[src/rtl/stream_out_serializer.sv]
// stream_out_serializer: per-channel FIFOs drained round-robin onto a narrow framed beat bus
module stream_out_serializer #(
    parameter int NUM_CH     = 4,
    parameter int DATA_W     = 32,
    parameter int OUT_W      = 4,
    parameter int FIFO_DEPTH = 16
) (
    input  logic                     ap_clk,
    input  logic                     ap_rst,
    input  logic [NUM_CH*DATA_W-1:0] ch_din,
    input  logic [NUM_CH-1:0]        ch_write,
    output logic [NUM_CH-1:0]        ch_full_n,
    output logic [OUT_W-1:0]         data_out,
    output logic                     data_valid,
    output logic                     probe_out,
    output logic [NUM_CH-1:0]        ovf_err
);
    localparam int BEATS = DATA_W / OUT_W;
    localparam int CW    = NUM_CH > 1 ? $clog2(NUM_CH) : 1;
    localparam int AW    = $clog2(FIFO_DEPTH);
    localparam int BW    = $clog2(BEATS + 1);

    typedef enum logic {IDLE, DATA} state_t;

    logic [DATA_W-1:0] mem [NUM_CH][FIFO_DEPTH];
    logic [AW-1:0]     wr_ptr [NUM_CH];
    logic [AW-1:0]     rd_ptr [NUM_CH];
    logic [AW:0]       count [NUM_CH];
    logic [NUM_CH-1:0] push, pop, ne;
    state_t            state;
    logic [CW-1:0]     rr, sel, idx, rr_nx;
    logic              avail, sending, take;
    logic [BW-1:0]     beat_cnt;
    logic [DATA_W-1:0] shreg, head;
    logic [OUT_W-1:0]  hdr, slice;

    // Full/empty flags come straight from the registered occupancy counts
    always_comb begin
        for (int c = 0; c < NUM_CH; c++) begin
            ch_full_n[c] = count[c] != (AW+1)'(FIFO_DEPTH);
            ne[c]        = count[c] != '0;
        end
    end

    assign push = ch_write & ch_full_n;

    // First non-empty channel at or after the round-robin pointer; lowest offset wins
    always_comb begin
        sel   = '0;
        avail = 1'b0;
        idx   = '0;
        for (int i = NUM_CH - 1; i >= 0; i--) begin
            idx = CW'((int'(rr) + i) % NUM_CH);
            if (ne[idx]) begin
                sel   = idx;
                avail = 1'b1;
            end
        end
    end

    // A new frame starts whenever no data beat is pending and some channel has a word
    always_comb begin
        sending = state == DATA && beat_cnt != BW'(BEATS);
        take    = !sending && avail;
        pop     = '0;
        if (take) pop[sel] = 1'b1;
    end

    assign head  = mem[sel][rd_ptr[sel]];
    assign hdr   = OUT_W'(sel);
    assign slice = shreg[DATA_W-1 -: OUT_W];
    assign rr_nx = sel == CW'(NUM_CH - 1) ? '0 : sel + 1'b1;

    // FIFO storage needs no reset; validity is tracked by the pointers and counts
    always_ff @(posedge ap_clk) begin
        for (int c = 0; c < NUM_CH; c++)
            if (push[c]) mem[c][wr_ptr[c]] <= ch_din[c*DATA_W +: DATA_W];
    end

    // Pointer/count bookkeeping and sticky overflow flags per channel
    always_ff @(posedge ap_clk or posedge ap_rst) begin
        if (ap_rst) begin
            for (int c = 0; c < NUM_CH; c++) begin
                wr_ptr[c] <= '0;
                rd_ptr[c] <= '0;
                count[c]  <= '0;
            end
            ovf_err <= '0;
        end else begin
            for (int c = 0; c < NUM_CH; c++) begin
                if (push[c]) wr_ptr[c] <= wr_ptr[c] + 1'b1;
                if (pop[c]) rd_ptr[c] <= rd_ptr[c] + 1'b1;
                if (push[c] != pop[c]) count[c] <= push[c] ? count[c] + 1'b1 : count[c] - 1'b1;
                if (ch_write[c] && !ch_full_n[c]) ovf_err[c] <= 1'b1;
            end
        end
    end

    // Frame FSM: header beat on pop, then MSB-first slices, chaining straight into the next frame
    always_ff @(posedge ap_clk or posedge ap_rst) begin
        if (ap_rst) begin
            state      <= IDLE;
            rr         <= '0;
            beat_cnt   <= '0;
            shreg      <= '0;
            data_out   <= '0;
            data_valid <= 1'b0;
            probe_out  <= 1'b0;
        end else if (sending) begin
            data_out   <= slice;
            shreg      <= shreg << OUT_W;
            beat_cnt   <= beat_cnt + 1'b1;
            data_valid <= 1'b1;
            probe_out  <= probe_out ^ (^slice);
        end else if (avail) begin
            state      <= DATA;
            rr         <= rr_nx;
            beat_cnt   <= '0;
            shreg      <= head;
            data_out   <= hdr;
            data_valid <= 1'b1;
            probe_out  <= probe_out ^ (^hdr);
        end else begin
            state      <= IDLE;
            data_out   <= '0;
            data_valid <= 1'b0;
        end
    end
endmodule

[config.mk]
export PLATFORM = ihp-sg13g2
export DESIGN_NAME = stream_out_serializer
export DESIGN_NICKNAME = d
export VERILOG_FILES = /design/src/rtl/stream_out_serializer.sv
export SDC_FILE = /design/constraint.sdc
export NUM_CORES = 2
export LEC_CHECK = 0
export ABC_AREA = 1
export CAP_MARGIN = 10
export CORE_MARGIN = 17
export CORE_UTILIZATION = 50
export CTS_CLUSTER_DIAMETER = 100
export CTS_CLUSTER_SIZE = 6
export DETAILED_ROUTE_END_ITERATION = 16
export DONT_BUFFER_PORTS = 1
export PLACE_DENSITY = 0.71
export SLEW_MARGIN = 20
export SYNTH_ARGS = -nofsm -noshare
export SYNTH_HDL_FRONTEND = slang
export SYNTH_SLANG_ARGS = --single-unit
export TNS_END_PERCENT = 20
[constraint.sdc]
create_clock -name ap_clk -period 4.8 [get_ports ap_clk]
set_input_delay 0.72 -clock ap_clk [delete_from_list [all_inputs] [get_ports ap_clk]]
set_output_delay 0.72 -clock ap_clk [all_outputs]
set_load 0.01 [all_outputs]
==> metrics.md <==
| Metric | Value |
|---|---|
| TNS Setup | 0 ps |
| Hold Crit Endpoint | rd_ptr[15]$_DFFE_PP0P_ |
| Post-synthesis cell area | 189000 um^2 |
| I/O pin total | 148 |
| R2R Path Start | rr[0]$_DFFE_PP0P_ |
| Final cell utilization of the core | 59.3% |
| Total CTS buffers | 440 |
| CP Data Arrival Time | 4200 ps |
| Clock latency on the worst-skew pair | 490 ps |
| R2R depth | 25 |
| Die extent in y | ~650 um |
| Final period util | 80.2% |
| Unrepaired setup endpoints after global routing | no |
| Failing checks | max-fanout violations |
| Detailed Route WL | between 500 and 600 mm |
| Post-Syn Instances | around 12000 |
| WL Metal2 | ~240 mm |
| Metal4 wire length | between 40 and 50 mm |
| Sink Count | 2149 |
| Fin. max-slew vios | 0 |
| Status | finished with violations |
| Site row count | about 160 |
| Post-synthesis register bit count | roughly 2100 |
| Final setup violation count | 0 |
| Synth top area cells | dfrbpq_1 (56%), nand2_1 (18%), o21ai_1 (11%), nand3_1 (3.5%), buf_8 (2.5%) |
| Avg Cell Area, Syn | 15.7 um^2 |
| Commonest non-fill, non-tap cells in the layout | nand2_1 (4606), o21ai_1 (2243), dfrbpq_1 (2149) |
| R2R setup slack | 950 ps |
| Clk buf depth | 4 |
| Initial core utilization | 50.2% |
| Antenna-violating nets left | 0 |
| Initial antenna violation count | 37 |
| Hold WC Path Type | register to register |
| Core area | 376000 um^2 |
| GRT Util Overall | 15.8% |
| Pleak | 10900 nW |
| DRT iter0 DRCs | roughly 8000 |
| Post-layout nets | 15125 |
| TritonCTS clock tree | done |
| DP Wirelength | 416 mm |
| PD cells | 390 nW/um^2 |
| N_taps | 0 |
| Fill cells | 19825 |
| Via density | 6.29 |
| Hold path depth | 1 |
| Synth area leader | dfrbpq_1 |
| Hold bufs inserted after CTS | 0 |
| Mean routed wirelength per cell | 35.8 um |
| First-pass GRT wire length | 752 mm |
| Post-CTS setup buffers | 0 |
| Syn. warnings | 1 |
| CP max FO | 8 |
| Worst endpoint required time | 5150 ps |
| Kind of start point of the critical path | register |
| Metal3 wire len | about 240 mm |
| DR vias | between 90000 and 100k |
| Number of global-route vias before repair | just under 90000 |
| Max-cap violations | 0 |
| Maximum clock frequency | 0.260 GHz |
| Worst Hold Launch | rd_ptr[15]$_DFFE_PP0P_ |
| Seq/Total Area, Yosys | 55.7% |
| Worst R2R End | shreg[19]$_DFFE_PP0P_ |
| Max Clock Skew | 33.1 ps |
| Cts repair resizes | 0 |
| Fin crit period | 3850 ps |
| Tightest Pin Transition | 1160 ps |
| Max-fanout violation count | 3 |
| Pin count of the biggest net entering global routing | 17 |
| CP Class | register to register |
| Rel. slew slack | 53.6% |
| Top-area cell type share of the netlist area | roughly 56% |
| DR DRC count | 0 |
| Root Driver | buf_16 |
| Pre-antenna DRT Iters | 7 |
| Commonest non-fill, non-tap cell in the layout | nand2_1 |
| Reg clk slew, reported paths | 20 ps |
| GRT overflow | 0 |
| Fin. Hold Viols | 0 |
| Yosys cell types | 31 |
| H-Tree Depth | 6 |
| RePlAce Congestion | 0.517 |
| Layout cell share with drive strength beyond 1 | 4.18% |
| Peak supply drop | 25.6 mV |
| Die Width | roughly 650 um |
| Syn-to-layout area delta | 18.1% |
| Crit end category | register |
| Worst setup path startpoint | rr[0]$_DFFE_PP0P_ |
| Die area | 421000 um^2 |
| I/O Buffers | 0 |
-- per-stage QoR --
stage	std cells	worst slack (ps)	power, W	hold slack (ps)	area (um^2)
after floorplan	14096	2130	0.0595	260	204000
after global placement	14549	1130	0.0650	271	202000
after detailed placement	14549	1090	0.0655	272	202000
after CTS	15016	1130	0.0859	154	223000
after global routing	15031	827	0.0906	135	223000
final	15033	950	0.0870	282	223000
-- worst max-delay path, stage by stage, from the launching register on --
cell and delay (ps):
dfrbpq_1 180, buf_1 170, inv_2 110, nand4_1 160
nand3_1 110, inv_1 60, nor2_2 60, nand2_2 60
a21oi_2 160, buf_1 190, nor2_2 150, buf_1 270
nand2_2 70, nand2_2 60, nor2_2 420, buf_4 290
buf_1 190, buf_1 240, buf_1 220, a21oi_1 130
a21oi_2 80, nand2_1 120, nand3_1 70, nand2_1 70
nand2_2 30, nand2_1 50
-- cells in the mapped netlist, drive strengths merged --
| library cell | instances |
|---|---|
| a21o | 2 |
| mux2 | 1 |
| dfrbpq | 2149 |
| a22oi | 221 |
| nand4 | 7 |
| and2 | 2 |
| nor2 | 479 |
| nor2b | 7 |
| nand2 | 4660 |
| nand3 | 724 |
| tiehi | 1 |
| a21oi | 92 |
| nand2b | 5 |
| xnor2 | 46 |
| xor2 | 5 |
| buf | 1013 |
| inv | 366 |
| nor3 | 26 |
| o21ai | 2243 |
-- per-layer routing --
metal   track usage [%]  vias to the layer above  part of all wire (%)
Metal1                -                    44765                     -
Metal2             36.9                    44742                    45
Metal3             26.1                     4861                    45
Metal4             1.18                      126                   8.9
Metal5           0.0824                        -                  0.37
-- worst max-delay path by stage --
| stage | end | depth (start not counted) |
|---|---|---|
| after floorplan | beat_cnt[0]$_DFFE_PP0P_ | 1 |
| after global placement | shreg[21]$_DFFE_PP0P_ | 25 |
| after detailed placement | shreg[18]$_DFFE_PP0P_ | 24 |
| after CTS | shreg[17]$_DFFE_PP0P_ | 23 |
| after global routing | shreg[21]$_DFFE_PP0P_ | 24 |
| final | shreg[19]$_DFFE_PP0P_ | 25 |
-- cells by family (layout without fill, tap and decap cells) --
logic type | Yosys count | in the layout | synth area share (%)
XOR/XNOR | 51 | 51 | 0.392
AND/OR/NAND/NOR | 5910 | 5910 | 23.6
buffers and inverters | 1379 | 2299 | 7.74
AO/OA/AOI/OAI | 2558 | 2558 | 12.6
flip-flops | 2149 | 2149 | 55.7
multiplexers | 1 | 1 | 0.00960
other | 1 | 2065 | 0.00384
-- where the power goes --
part           switching [W]  internal, W
Sequential           0.00308       0.0355
Combinational         0.0197      0.00821
Clock                0.00639       0.0141
Total                 0.0292       0.0578
-- registers in the layout, summed over array words and instances, names as in the netlist --
name	count
beat_cnt	4
count	20
data_out	4
data_valid	1
mem	2048
ovf_err	4
probe_out	1
rd_ptr	16
rr	2
shreg	32
state	1
wr_ptr	16
-- area by class of cell --
class | count | area [um^2] | area share, %
sequential | 2149 | 105000 | 47.2
multi-input combinational | 8520 | 69100 | 30.9
clock buffer | 465 | 21100 | 9.45
tie | 2048 | 14900 | 6.66
timing repair buffer | 1466 | 10800 | 4.84
inverter | 366 | 2020 | 0.906
antenna | 17 | 92.5 | 0.0415
clock inverter | 2 | 16.3 | 0.00732
No activity file was read; power rests on OpenSTA's default activity.
